### config.mk
export PLATFORM = asap7
export DESIGN_NAME = sar_adc_ctrl_flat
export DESIGN_NICKNAME = d
export VERILOG_FILES = /design/src/rtl/sar_adc_ctrl_pkg.sv /design/src/rtl/sar_adc_ctrl_if.sv /design/src/rtl/sar_settle_timer.sv /design/src/rtl/sar_adc_ctrl.sv /design/src/flat_wrapper.sv
export SDC_FILE = /design/constraint.sdc
export NUM_CORES = 1
export LEC_CHECK = 0
export ABC_AREA = 0
export BUFFER_PORTS_ARGS = -buffer_cell BUFx2_ASAP7_75t_R
export CELL_PAD_IN_SITES_DETAIL_PLACEMENT = 0
export CELL_PAD_IN_SITES_GLOBAL_PLACEMENT = 1
export CORE_ASPECT_RATIO = 0.9
export CORE_UTILIZATION = 42
export CORNER = WC
export CTS_CLUSTER_DIAMETER = 5
export CTS_CLUSTER_SIZE = 28
export DETAILED_ROUTE_END_ITERATION = 8
export PLACE_DENSITY_LB_ADDON = 0.1
export SYNTH_ARGS = -nofsm -noshare
export SYNTH_HDL_FRONTEND = slang
export SYNTH_SLANG_ARGS = --single-unit
### constraint.sdc
# times in ps, capacitances in fF
create_clock -name clk -period 350 [get_ports clk]
set_clock_uncertainty 15 [all_clocks]
set_input_delay 35 -clock clk [delete_from_list [all_inputs] [get_ports clk]]
set_output_delay 35 -clock clk [all_outputs]
set_load 10 [all_outputs]
### src/rtl/sar_adc_ctrl_pkg.sv
// Shared types and defaults for the successive-approximation ADC controller.
package sar_adc_ctrl_pkg;

   typedef enum logic [1:0] {
      ST_IDLE    = 2'd0,
      ST_SETTLE  = 2'd1,
      ST_COMPARE = 2'd2,
      ST_DONE    = 2'd3
   } state_t;

   localparam int DEFAULT_PRECISION     = 12;
   localparam int DEFAULT_SETTLE_CYCLES = 4;
   // Wide enough for the largest legal settle time (255).
   localparam int TIMER_W               = 8;

endpackage

### src/rtl/sar_adc_ctrl_if.sv
// Control/data bundle between a conversion requester (master) and the SAR controller (slave).
interface sar_adc_ctrl_if
   import sar_adc_ctrl_pkg::*;
#(
   parameter int PRECISION = DEFAULT_PRECISION
);

   // start is a level request sampled only while idle; abort is honoured only while
   // settling or comparing; done is a one-cycle pulse marking a new result; busy
   // spans start acceptance to the return to idle. No other handshake exists.
   logic                 start;
   logic                 abort;
   logic                 comp_in;
   logic [PRECISION-1:0] dac_code;
   logic [PRECISION-1:0] result;
   logic                 busy;
   logic                 done;
   state_t               state;

   modport master (
      output start, abort, comp_in,
      input  dac_code, result, busy, done, state
   );

   modport slave (
      input  start, abort, comp_in,
      output dac_code, result, busy, done, state
   );

endinterface

### src/rtl/sar_settle_timer.sv
// Loadable down-counter; expired flags the last clock of a settle window.
module sar_settle_timer #(
   parameter int W = 8
) (
   input  logic         clk,
   input  logic         reset,
   input  logic         load,
   input  logic         en,
   input  logic [W-1:0] load_value,
   output logic         expired
);

   logic [W-1:0] count_q;

   always_ff @(posedge clk or posedge reset) begin
      if (reset) begin
         count_q <= '0;
      end else if (load) begin
         count_q <= load_value;
      end else if (en && count_q != '0) begin
         count_q <= count_q - W'(1);
      end
   end

   // Loading N and decrementing once per enabled clock makes the N-th clock the expiry.
   assign expired = (count_q == W'(1));

endmodule

### src/rtl/sar_adc_ctrl.sv
// Successive-approximation ADC controller: binary search of the DAC code against a comparator.
module sar_adc_ctrl
   import sar_adc_ctrl_pkg::*;
#(
   parameter int PRECISION     = DEFAULT_PRECISION,
   parameter int SETTLE_CYCLES = DEFAULT_SETTLE_CYCLES
) (
   input  logic          clk,
   input  logic          reset,
   sar_adc_ctrl_if.slave bus
);

   localparam int IDX_W = (PRECISION > 1) ? $clog2(PRECISION) : 1;

   state_t               state_q, state_n;
   logic [PRECISION-1:0] dac_q, dac_n;
   logic [PRECISION-1:0] result_q, result_n;
   logic                 busy_q, busy_n;
   logic                 done_q, done_n;
   logic [IDX_W-1:0]     idx_q, idx_n;
   logic [1:0]           comp_sync_q;
   logic                 comp_s;
   logic                 tmr_load, tmr_en, tmr_expired;
   logic [PRECISION-1:0] bit_mask;
   logic [PRECISION-1:0] code_kept;

   // comp_in is asynchronous to clk; the settle window absorbs these two flops.
   always_ff @(posedge clk or posedge reset) begin
      if (reset) comp_sync_q <= 2'b00;
      else       comp_sync_q <= {comp_sync_q[0], bus.comp_in};
   end
   assign comp_s = comp_sync_q[1];

   sar_settle_timer #(.W(TIMER_W)) u_timer (
      .clk        (clk),
      .reset      (reset),
      .load       (tmr_load),
      .en         (tmr_en),
      .load_value (TIMER_W'(SETTLE_CYCLES)),
      .expired    (tmr_expired)
   );

   assign bit_mask  = PRECISION'(1) << idx_q;
   assign code_kept = comp_s ? dac_q : (dac_q & ~bit_mask);

   always_ff @(posedge clk or posedge reset) begin
      if (reset) state_q <= ST_IDLE;
      else       state_q <= state_n;
   end

   always_comb begin
      state_n  = state_q;
      dac_n    = dac_q;
      result_n = result_q;
      busy_n   = busy_q;
      done_n   = 1'b0;
      idx_n    = idx_q;
      tmr_load = 1'b0;
      tmr_en   = 1'b0;
      unique case (state_q)
         ST_IDLE: begin
            dac_n = '0;
            if (bus.start) begin
               state_n  = ST_SETTLE;
               busy_n   = 1'b1;
               idx_n    = IDX_W'(PRECISION - 1);
               dac_n    = PRECISION'(1) << (PRECISION - 1);
               tmr_load = 1'b1;
            end
         end
         ST_SETTLE: begin
            if (bus.abort) begin
               state_n = ST_IDLE;
               busy_n  = 1'b0;
               dac_n   = '0;
            end else begin
               tmr_en = 1'b1;
               if (tmr_expired) state_n = ST_COMPARE;
            end
         end
         ST_COMPARE: begin
            // Abort takes priority over resolving the current bit.
            if (bus.abort) begin
               state_n = ST_IDLE;
               busy_n  = 1'b0;
               dac_n   = '0;
            end else if (idx_q != '0) begin
               dac_n    = code_kept | (bit_mask >> 1);
               idx_n    = idx_q - IDX_W'(1);
               tmr_load = 1'b1;
               state_n  = ST_SETTLE;
            end else begin
               dac_n    = code_kept;
               result_n = code_kept;
               state_n  = ST_DONE;
            end
         end
         ST_DONE: begin
            done_n  = 1'b1;
            busy_n  = 1'b0;
            dac_n   = '0;
            state_n = ST_IDLE;
         end
         default: state_n = ST_IDLE;
      endcase
   end

   always_ff @(posedge clk or posedge reset) begin
      if (reset) begin
         dac_q    <= '0;
         result_q <= '0;
         busy_q   <= 1'b0;
         done_q   <= 1'b0;
         idx_q    <= '0;
      end else begin
         dac_q    <= dac_n;
         result_q <= result_n;
         busy_q   <= busy_n;
         done_q   <= done_n;
         idx_q    <= idx_n;
      end
   end

   assign bus.dac_code = dac_q;
   assign bus.result   = result_q;
   assign bus.busy     = busy_q;
   assign bus.done     = done_q;
   assign bus.state    = state_q;

endmodule
### src/flat_wrapper.sv
// flat-port wrapper written by rule: the top's interface ports become plain ports
module sar_adc_ctrl_flat import sar_adc_ctrl_pkg::*;
#(
   parameter int PRECISION     = DEFAULT_PRECISION,
   parameter int SETTLE_CYCLES = DEFAULT_SETTLE_CYCLES
)
  (clk, reset, bus_start, bus_abort, bus_comp_in, bus_dac_code, bus_result, bus_busy, bus_done, bus_state);
  sar_adc_ctrl_if #(.PRECISION(PRECISION)) bus_i ();
  input  logic clk;
  input  logic reset;
  input wire logic [$bits(bus_i.start)-1:0] bus_start;
  input wire logic [$bits(bus_i.abort)-1:0] bus_abort;
  input wire logic [$bits(bus_i.comp_in)-1:0] bus_comp_in;
  output wire logic [$bits(bus_i.dac_code)-1:0] bus_dac_code;
  output wire logic [$bits(bus_i.result)-1:0] bus_result;
  output wire logic [$bits(bus_i.busy)-1:0] bus_busy;
  output wire logic [$bits(bus_i.done)-1:0] bus_done;
  output wire logic [$bits(bus_i.state)-1:0] bus_state;
  assign bus_i.start = bus_start;
  assign bus_i.abort = bus_abort;
  assign bus_i.comp_in = bus_comp_in;
  assign bus_dac_code = bus_i.dac_code;
  assign bus_result = bus_i.result;
  assign bus_busy = bus_i.busy;
  assign bus_done = bus_i.done;
  assign bus_state = bus_i.state;
  sar_adc_ctrl #(.PRECISION(PRECISION), .SETTLE_CYCLES(SETTLE_CYCLES)) u_core (.clk(clk), .reset(reset), .bus(bus_i));
endmodule
---- Word level (Yosys, flattened, before mapping) ----
Cells that the tools add are included.
word-level totals
  flip-flop bits (word level) ............. 42
  bits of input ports ..................... 5
  output and inout bits ................... 28
  logic and storage cells ................. 65
operators by class
  add/subtract/negate cells ............... 2
  equal/unequal tests ..................... 10
  shift-type cells ........................ 1
  multiplexer cells ....................... 28
  bitwise operators ....................... 5
  reductions and logical operators ........ 11
operators with widths
  cell                    number
  $mux W12                5
  $pmux W12 S4            1
  $mux W8                 2
  $and A12 B12 Y12        1
  $mux W4                 3
  $not A12 Y12            1
  $or A12 B11 Y12         1
  $shl A1 B4 Y12 const A  1
  $mux W2                 5
  $eq A8 B1 Y1 const B    1
  $mux W1                 8
  $pmux W2 S4             1
  $pmux W4 S2             1
  $reduce_bool A8 Y1      1
  $sub A8 B1 Y8 const B   1
  $ne A2 B2 Y1 const B    3
  $eq A2 B2 Y1 const B    2
  $ne A2 B1 Y1 const B    2
  $reduce_and A2 Y1       2
  $reduce_and A4 Y1       1
  $reduce_bool A2 Y1      2
  $reduce_bool A4 Y1      1
  $sub A4 B1 Y4 const B   1
  $ne A3 B2 Y1 const B    1
  other kinds (8)         9

---- Depth between registers and ports, before layout ----
Gate-level depths: netlist of the first run.
  depth in word-level cells ............... 8
  gate-level depth with buffers ........... 7
  depth with buffers taken out ............ 4

---- Hierarchy ----
Synthesis of the first run repeated with hierarchy kept, for this count alone.
unflattened totals
  cells, all modules ...................... 245
  area total of the unflattened synthesis .. 34.467 sq um
by module, submodules not included
  module            instances  cells an instance  area an instance (sq um)  seq. area each (sq um)
  sar_adc_ctrl      1          187                26.448                    12.889
  sar_settle_timer  1          58                 8.019                     3.033

---- Least setup slack after synthesis of the first run ----
No wires, ideal clock.
  path kind ............................... register to register
  start ................................... register u_core.state_q[0], in the netlist u_core.bus.state[0]
  end ..................................... register u_core.u_timer.count_q[6]
  library setup time ...................... 34.0 ps
  arrival ................................. 365.6 ps
  data required time ...................... 301.0 ps
  slack ................................... -64.7 ps
  cell stages (with the launch flop) ...... 7
  buffers on the path ..................... 2
  period minus slack after synthesis ...... 414.7 ps
  cells stage by stage .................... DFFASRHQNx1 BUFx6f INVx2 AND3x1 BUFx2 AND3x1 OA22x2
between the ends
  word-level cells in the longest chain between the ends .. 4
  elaborated cells on any way between the ends .. 8
  those cells by class .................... 2 x eq/ne; 3 x mux; 3 x reduce/logical
RTL lines
  item                          line                    source
  from (decl)                   sar_adc_ctrl.sv:15      state_t state_q, state_n;
  from (signal assigned)        sar_adc_ctrl.sv:48      else state_q <= state_n;
  $eq A2 B1 Y1                  sar_adc_ctrl.sv:60      unique case (state_q)
  $mux W1                       sar_adc_ctrl.sv:60
  $logic_and A1 B1 Y1           sar_settle_timer.sv:20  end else if (en && count_q != '0) begin
  $reduce_bool A2 Y1 (no line)  --
  to (signal assigned)          sar_settle_timer.sv:19  count_q <= load_value;
  to (signal assigned)          sar_settle_timer.sv:21  count_q <= count_q - W'(1);
  to (decl)                     sar_settle_timer.sv:13  logic [W-1:0] count_q;
Several ways; a longest one is shown, not always the timed one.
A chain may end at the register's enable or synchronous reset.

---- Final worst setup path of the first run ----
  start ................................... register u_core.state_q[1], in the netlist u_core.bus.state[1]
  end ..................................... register u_core.u_timer.count_q[3]
Same word-level chain as after synthesis.

==> reports/qor.yml, run 1 <==
rsz0062_at_grt: "yes"
yosysSeqAreaShare_pct: 48.4
arrival_ps: 436
grt_pass1_vias: 2486
path_buf_inv: 2
avgSynthCellArea_um2: 0.141
worst-setup-path-type: "reg -> reg"
failed_checks: "negative setup slack"
power_density_nw_per_um2: 8250
final_layout_size_suffix_gt1_share_pct: 40.3
placed_area_um2: 42.0
total_power_mw: 0.385
cts_sinks: 42
layout.nets: 359
grt_pass1_wl_um: 1190
ys_seq_elements: 42
fmax_mhz: 2680
routed_wl_um: 751
viasPerCell: 6.64
clock-root-buffer: "BUFx2"
vias: 2755
drtAntennaViolNets: 0
crit_path_end_kind: "flop"
finalHoldViolations: 0
outcome: "finished, violations left"
rows: 30
cts_tree: "done"
remaining_drc_errors: 0
crit_family: "compound AO/OA/AOI/OAI gates"
num_io_pins: 33
postSynthCellCount: 233
overflow: 0
post-route-util_pct: 62.0
clock_latency_ps: 83
cellLeakagePower_nw: 588
grt_max_degree: 28
slew_viol_final: 0
setup_viol: 24
yosys.area.top_type: "DFFASRHQNx1"
io_buffers: 32
die_x_um: 11.3
worstPathMaxFanout: 7
routedWlPerCell_um: 1.81
worst_ep_required_time_ps: 412
antennaDiodeCount: 0
ys_warn_count: 1
clockBufferDepth: 2
hold_class: "in -> async"
synth.area.top_cells: "DFFASRHQNx1 48%, AO21x1 6.1%, INVx1 5.6%"
finalCriticalPeriod_ps: 374
cp_slowest_cell: "DFFASRHQNx1"
stdcell_area_um2: 46.6
path_clk_slew_ps: 59
finalSetupTns_ps: -298
yosysTopAreaCellShare_pct: 48.4
synth_commonest_cells: "42 x DFFASRHQNx1, 42 x INVx1, 23 x AO21x1"
first_pass_iters: 2
numCtsBuffers: 5
dieArea_um2: 118
areaGrowthSynthToFinish_pct: 41.9
peakVddDrop_mv: 3.69
h-tree-depth: 2
critical_path.cell_chain: "BUFx6f, BUFx12f, OR4x1, OA211x2, AO221x1"
initial_core_util_pct: 43.7
finalCritPeriodShare_pct: 107
max-cap-violations: 0
die_h_um: 10.4
final.setup.worst_slack_ps: -23.6
tightest_slew_ps: 118
dpl.hpwl_um: 548
slowest_delay_ps: 103
drtIter0Drc: 101
gp_congestion: 0.578
slew-limit-headroom_pct: 63.2
core_area_um2: 75.2
synth-main-ff-cell: "DFFASRHQNx1"
synth_area_um2: 32.9
start_kind: "flop"
synth_cell_types: 32
async_flop_share_pct: 100
grt_use_total_pct: 7.82
==> kinds of logic (layout without fill, tap and decap cells) <==
group / count (synthesis) / after routing / share of synthesized area [%]
buffers and inverters: 62 / 143 / 11.0
and+or+nand+nor: 65 / 65 / 19.4
AOI/OAI and AO/OA: 62 / 62 / 20.6
DFF: 42 / 42 / 48.4
adders and majority gates: 1 / 1 / 0.399
other: 1 / 42 / 0.133
==> power by group <==
part | internal (mW) | switching, mW | total, mW
clock network | 0.0305 | 0.0357 | 0.0662
logic | 0.0985 | 0.114 | 0.213
registers | 0.0984 | 0.00724 | 0.106
==> sequential cells by signal, indices dropped and copies added, names as in the netlist <==
| name | count |
|---|---|
| u_core.bus.dac_code | 12 |
| u_core.bus.result | 12 |
| u_core.u_timer.count_q | 8 |
| u_core.idx_q | 4 |
| u_core.bus.state | 2 |
| u_core.comp_sync_q | 2 |
| u_core.bus.busy | 1 |
| u_core.bus.done | 1 |
==> per-stage QoR <==
stage	hold slack [ps]	std cells	worst slack [ps]
CTS	3.59	412	-19.7
detailed placement	27.1	392	-20.8
global placement	27.0	392	-18.3
global route	3.44	415	-30.8
finish	2.22	415	-23.6
floorplan	1.14	274	-43.6
==> cell usage in the layout, fill, tap and decap left out, types with 5 or more instances in the layout <==
| cell type | netlist | routed |
|---|---|---|
| BUFx12f | 0 | 5 |
| INVx1 | 42 | 38 |
| OA21x2 | 6 | 6 |
| OAI21x1 | 8 | 8 |
| BUFx3 | 2 | 11 |
| AND4x1 | 12 | 12 |
| AND5x2 | 0 | 9 |
| AND3x1 | 10 | 8 |
| TIEHIx1 | 1 | 42 |
| BUFx2 | 12 | 64 |
| AOI21x1 | 5 | 5 |
| OA211x2 | 5 | 5 |
| AO21x1 | 23 | 23 |
| AND2x2 | 7 | 7 |
| OR3x1 | 5 | 5 |
| BUFx6f | 4 | 16 |
| OR4x1 | 5 | 5 |
| DFFASRHQNx1 | 42 | 42 |
==> metal layers <==
| layer | wire [um] | GRT usage, % | up-vias |
|---|---|---|---|
| M2 | 305 | 19.6 | 1561 |
| M3 | 353 | 14.8 | 158 |
| M7 | 0 | 0 | - |
| M1 | - | - | 1012 |
| M4 | 78 | 2.48 | 24 |
| M6 | 0 | 0 | 0 |
| M5 | 14 | 1.58 | 0 |
==> layout make-up <==
cell class	count	area (um2)
timing repair buffer	91	8.95
clock buffer	8	0.816
fill	416	28.6
tap	60	1.75
multi-input combinational	128	15.2
sequential	42	15.9
inverter	44	2.19
tie	42	1.84
==> final timing paths <==
path | startpoint | slack [ps] | end | cells past startpoint
max | u_core.bus.state[1] | -24 | u_core.u_timer.count_q[3] | 5
min | reset | 2 | u_core.bus.done | 4
max reg2reg | u_core.bus.state[1] | -24 | u_core.u_timer.count_q[3] | 5
min reg2reg | u_core.comp_sync_q[0] | 52 | u_core.comp_sync_q[1] | 1
max in group asynchronous | reset | 202 | u_core.idx_q[2] | 5
min in group clk | bus_abort | 6 | u_core.bus.dac_code[3] | 4
==> worst min-delay path, stage by stage <==
cell and delay, ps:
BUFx2 23, BUFx2 26, BUFx2 28, INVx2 46
==> what timing repair did <==
item                       in CTS  in global routing
hold buffers                    5                  1
setup buffers                   6                  2
hold endpoints to repair       16                  1
cloned                          1                  0
pin swaps                      17                  4
setup endpoints to repair      39                 43
gates resized for setup        39                 15
Power figures use the tool's default switching activity.
==> inputs of run 2 (changes only) <==
Settings changed: SETUP_SLACK_MARGIN from default to 5.0.
==> reports/qor.yml, run 2 (same netlist as run 1, synthesis figures left out) <==
outcome: "finished, violations left"  # unchanged
failed_checks: "negative setup slack"  # unchanged
core_area_um2: 75.2  # unchanged
viasPerCell: 6.61  # was 6.64
antennaDiodeCount: 0  # unchanged
total_power_mw: 0.387  # was 0.385 mW
m3_length_um: 356  # was 353 um
start_kind: "flop"  # unchanged
grt_pass1_vias: 2521  # was 2,486
layout_common_cells: "64 x BUFx2, 42 x DFFASRHQNx1, 42 x TIEHIx1"  # unchanged
num_io_pins: 33  # unchanged
endpoint: "u_core.u_timer.count_q[3]"  # unchanged
drtIter0Drc: 85  # was 101
routed_wl_um: 754  # was 751 um
tightest_slew_ps: 117  # was 118 ps
finalCritPeriodShare_pct: 107  # about the same
first_pass_iters: 2  # unchanged
drtAntennaViolNets: 0  # unchanged
whs_ps: 2.59  # was 2.22 ps
final.setup.worst_slack_ps: -22.8  # was -23.6 ps
peakVddDrop_mv: 3.69  # about the same
layout_commonest_cell: "BUFx2"  # unchanged
cts_sinks: 42  # unchanged
grt_pass1_wl_um: 1200  # was 1190 um
slew_viol_final: 0  # unchanged
vias: 2790  # was 2,755
clock-root-buffer: "BUFx2"  # unchanged
critical_path.cell_chain: "BUFx6f, BUFx12f, OR4x1, OA211x2, AO221x1"  # unchanged
die_x_um: 11.3  # unchanged
grt_use_total_pct: 7.90  # was 7.82%
finalHoldViolations: 0  # unchanged
slowest_delay_ps: 103  # about the same
cellLeakagePower_nw: 607  # was 588 nW
dieArea_um2: 118  # unchanged
initial_core_util_pct: 43.7  # unchanged
rsz0062_at_grt: "yes"  # unchanged
dpl.hpwl_um: 548  # unchanged
r2r_end: "u_core.u_timer.count_q[3]"  # unchanged
grt_max_degree: 28  # unchanged
rrSetupSlack_ps: -23  # was -24 ps
arrival_ps: 435  # was 436 ps
wl_m2_um: 301  # was 305 um
gp_congestion: 0.578  # unchanged
hold_class: "in -> async"  # unchanged
m4_length_um: 85  # was 78 um
overflow: 0  # unchanged
worstPathMaxFanout: 7  # unchanged
layout.nets: 366  # was 359
place_ws_ps: -20.8  # unchanged
fmax_mhz: 2680  # about the same
h-tree-depth: 2  # unchanged
max-cap-violations: 0  # unchanged
areaGrowthSynthToFinish_pct: 43.9  # was 41.9%
worst-setup-path-type: "reg -> reg"  # unchanged
remaining_drc_errors: 0  # unchanged
power_density_nw_per_um2: 8190  # was 8250 nW/um2
finalSetupTns_ps: -272  # was -298 ps
rows: 30  # unchanged
finalCriticalPeriod_ps: 373  # was 374 ps
crit_path_end_kind: "flop"  # unchanged
clock_latency_ps: 83  # about the same
clockBufferDepth: 2  # unchanged
routedWlPerCell_um: 1.79  # was 1.81 um
final_layout_size_suffix_gt1_share_pct: 41.4  # was 40.3%
slew-limit-headroom_pct: 63.3  # was 63.2%
worst_ep_required_time_ps: 413  # was 412 ps
crit-reg2reg-launch: "u_core.bus.state[1]"  # unchanged
setup_viol: 22  # was 24
cp_slowest_cell: "DFFASRHQNx1"  # unchanged
cts_tree: "done"  # unchanged
io_buffers: 32  # unchanged
numCtsBuffers: 5  # unchanged
path_clk_slew_ps: 59  # about the same
die_h_um: 10.4  # unchanged
crit_path_start: "u_core.bus.state[1]"  # unchanged
r2r_cells: 5  # unchanged
run 2: changes by cell type in the layout (fill, tap and decap cells not counted):
cell	delta
BUFx4f	+2
BUFx3	+5
NAND2x2	-1
NOR2x2	+1
NOR2x1	-1
NAND2x1	+1
run 2: worst max-delay path: cells and delay by family, from the launching register on:
kind | cells | cell delay, ps
and+or+nand+nor | 1 | 57
buffers and inverters | 2 | 67
AOI/OAI and AO/OA | 2 | 124
DFF | 1 | 103
run 2: worst min path at each step:
stage	endpoint	slack, ps	cells past startpoint
floorplan	u_core.comp_sync_q[0]	1	0
global placement	u_core.comp_sync_q[0]	27	1
detailed placement	u_core.comp_sync_q[0]	27	1
CTS	u_core.comp_sync_q[0]	4	4
global route	u_core.bus.done	3	4
finish	u_core.bus.done	3	4
run 2: layout make-up:
type | count | area, um2
fillers | 417 | 27.9
flip-flops and latches | 42 | 15.9
multi-input cells | 128 | 15.2
repair buffers | 98 | 9.62
inverters | 44 | 2.19
tie cells | 42 | 1.84
well taps | 60 | 1.75
clock buffers | 8 | 0.816
run 2: where the power goes:
part / leakage (nW) / switching (mW) / internal, mW
logic: 504 / 0.115 / 0.100
registers: 90.3 / 0.00695 / 0.0984
clock network: 13.2 / 0.0355 / 0.0305
total: 607 / 0.157 / 0.229
run 2: routing by layer:
metal | share of wire [%] | vias up | GRT usage [%]
M1 | - | 1026 | -
M4 | 11 | 22 | 2.62
M3 | 47 | 169 | 14.8
M6 | 0 | 0 | 0
M7 | 0 | - | 0
M5 | 1.5 | 0 | 1.51
M2 | 40 | 1573 | 19.9
run 2: repair_timing:
action,in CTS,in global routing
resized for setup,42,18
pin swaps,23,6
setup buffers,11,4
hold endpoints to repair,16,1
hold buffers,5,1
setup endpoints to repair,40,49
cloned,1,0
run 2: stage by stage:
| stage | std cells | cell area [um2] | util (%) |
|---|---|---|---|
| 2_1_floorplan | 274 | 35.6 | - |
| 3_3_place_gp | 392 | 42.0 | 55.8 |
| 3_5_place_dp | 392 | 42.0 | 55.8 |
| 4_1_cts | 417 | 46.3 | 61.6 |
| 5_1_grt | 422 | 47.3 | 62.9 |
| 6_report | 422 | 47.3 | 62.9 |
==> inputs of run 3 (changes only) <==
Settings changed: CORE_ASPECT_RATIO 0.9 to 1.75.
==> reports/qor.yml, run 3 (same netlist as run 1, synthesis figures left out) <==
failed_checks: "negative setup slack"  # unchanged
gp_congestion: 0.529  # was 0.578
crit-reg2reg-launch: "u_core.bus.state[1]"  # unchanged
worst-setup-path-type: "reg -> reg"  # unchanged
clock-root-buffer: "BUFx4"  # was BUFx2
path_clk_slew_ps: 36  # was 59 ps
antennaDiodeCount: 0  # unchanged
peakVddDrop_mv: 3.81  # was 3.69 mV
seqPwrFrac_pct: 26.7  # was 27.2%
layout_commonest_cell: "BUFx2"  # unchanged
finalCriticalPeriod_ps: 363  # was 373 ps
clockBufferDepth: 2  # unchanged
power_frac_comb_pct: 54.3  # was 55.7%
h-tree-depth: 2  # unchanged
areaGrowthSynthToFinish_pct: 47.1  # was 43.9%
power_switching_mw: 0.157  # about the same
slew_viol_final: 0  # unchanged
clock_latency_ps: 82  # was 83 ps
io_buffers: 32  # unchanged
core_area_um2: 77.1  # was 75.2 um2
routedWlPerCell_um: 1.68  # was 1.79 um
final_cells: 451  # was 422
fmax_mhz: 2760  # was 2680 MHz
first_pass_iters: 4  # was 2
initial_core_util_pct: 42.6  # was 43.7%
crit_path_end_kind: "flop"  # unchanged
finalCritPeriodShare_pct: 104  # was 107%
numCtsBuffers: 5  # unchanged
viasPerCell: 5.85  # was 6.61
rows: 43  # was 30
grt_pass1_vias: 2496  # was 2,521
routed_wl_um: 759  # was 754 um
hold_class: "in -> async"  # unchanged
dieArea_um2: 119  # was 118 um2
layout_common_cells: "64 x BUFx2, 42 x DFFASRHQNx1, 42 x TIEHIx1"  # unchanged
rrSetupSlack_ps: -13  # was -23 ps
total_power_mw: 0.395  # was 0.387 mW
die_x_um: 8.69  # was 11.3 um
arrival_ps: 424  # was 435 ps
start_kind: "flop"  # unchanged
drtIter0Drc: 32  # was 85
final.setup.worst_slack_ps: -12.7  # was -22.8 ps
setup_viol: 22  # unchanged
dpl.hpwl_um: 539  # was 548 um
grt_max_degree: 43  # was 28
swShare_pct: 39.8  # was 40.6%
n_fill_cell: 471  # was 417
worstPathMaxFanout: 7  # unchanged
clkPwrFrac_pct: 19.0  # was 17.0%
max-cap-violations: 0  # unchanged
r2r_cells: 6  # was 5
finalHoldViolations: 0  # unchanged
drtAntennaViolNets: 0  # unchanged
internal_power_mw: 0.237  # was 0.229 mW
grt_use_total_pct: 7.82  # was 7.90%
finalSetupTns_ps: -92.4  # was -272 ps
cellLeakagePower_nw: 617  # was 607 nW
overflow: 0  # unchanged
cts_tree: "done"  # unchanged
die_h_um: 13.7  # was 10.4 um
cts_sinks: 42  # unchanged
post-route-util_pct: 62.7  # was 62.9%
final_layout_size_suffix_gt1_share_pct: 42.5  # was 41.4%
place_inst: 417  # was 392
grt_pass1_wl_um: 1190  # was 1200 um
vias: 2638  # was 2,790
worst_ep_required_time_ps: 411  # was 413 ps
rsz0062_at_grt: "yes"  # unchanged
num_io_pins: 33  # unchanged
power_density_nw_per_um2: 8170  # was 8190 nW/um2
remaining_drc_errors: 0  # unchanged
r2r_end: "u_core.u_timer.count_q[5]"  # was u_core.u_timer.count_q[3]
layout.nets: 369  # was 366
slew-limit-headroom_pct: 59.7  # was 63.3%
outcome: "finished, violations left"  # unchanged
tightest_slew_ps: 129  # was 117 ps
-- run 3: cell count changes in the layout (fill, tap and decap cells not counted), moves of 2 or more --
cell | previous run | this run
BUFx12f | 5 | 2
INVx1 | 38 | 36
BUFx4 | 0 | 5
BUFx6f | 16 | 21
INVx2 | 4 | 6
BUFx3 | 16 | 12
-- run 3: what timing repair did --
| item | 4_1_cts | 5_1_grt |
|---|---|---|
| setup buffers | 7 | 10 |
| cloned | 3 | 2 |
| endpoints found under the setup margin | 36 | 41 |
| hold buffers | 4 | 0 |
| hold endpoints to repair | 43 | 0 |
| resized for setup | 28 | 38 |
| pin swaps | 10 | 18 |
-- run 3: how the worst max path moves through the flow --
stage / startpoint / end / slack [ps]
2_1_floorplan: u_core.idx_q[1] / u_core.u_timer.count_q[1] / -44
5_1_grt: u_core.bus.state[1] / u_core.u_timer.count_q[5] / -21
3_5_place_dp: u_core.bus.state[1] / u_core.bus.result[10] / -15
4_1_cts: u_core.idx_q[1] / u_core.u_timer.count_q[5] / -9
6_report: u_core.bus.state[1] / u_core.u_timer.count_q[5] / -13
3_3_place_gp: u_core.bus.state[1] / u_core.bus.result[10] / -10
-- run 3: cell type report --
type / instances / area, um2 / share of cell area, %
clock buffers: 8 / 0.962 / 1.99
inverters: 44 / 2.22 / 4.58
multi-input cells: 128 / 15.3 / 31.7
flip-flops and latches: 42 / 15.9 / 32.9
well taps: 86 / 2.51 / 5.19
tie cells: 42 / 1.84 / 3.80
repair buffers: 101 / 9.58 / 19.8
-- run 3: critical path: stages, from the launching register on --
cell and delay, ps:
DFFASRHQNx1 92, BUFx6f 37, INVx8 12, BUFx6f 24, OR3x1 53, OA211x2 70, AO221x1 52
-- run 3: layer usage --
metal / routed length [um] / share of wire [%] / vias to the layer above / global-route usage [%]
M7: 0 / 0 / - / 0
M6: 0 / 0 / 0 / 0
M5: 21 / 2.8 / 0 / 2.59
M4: 37 / 4.9 / 27 / 1.68
M3: 445 / 59 / 96 / 18.8
M2: 254 / 33 / 1483 / 14.4
M1: - / - / 1032 / -
-- run 3: power groups by stage --
stage	registers [mW]	clock network (mW)	logic (mW)
CTS	0.106	0.0761	0.199
global placement	0.108	0	0.185
detailed placement	0.108	0	0.185
global route	0.106	0.0794	0.223
floorplan	0.111	0	0.141
finish	0.106	0.0751	0.215
-- run 3: metrics by stage --
step	hold slack [ps]	worst slack [ps]	instance area, um2
floorplan	1.14	-43.6	35.6
global placement	26.7	-9.74	42.6
detailed placement	27.3	-14.7	42.6
CTS	11.0	-9.02	45.7
global route	9.91	-20.9	48.4
finish	11.1	-12.7	48.4
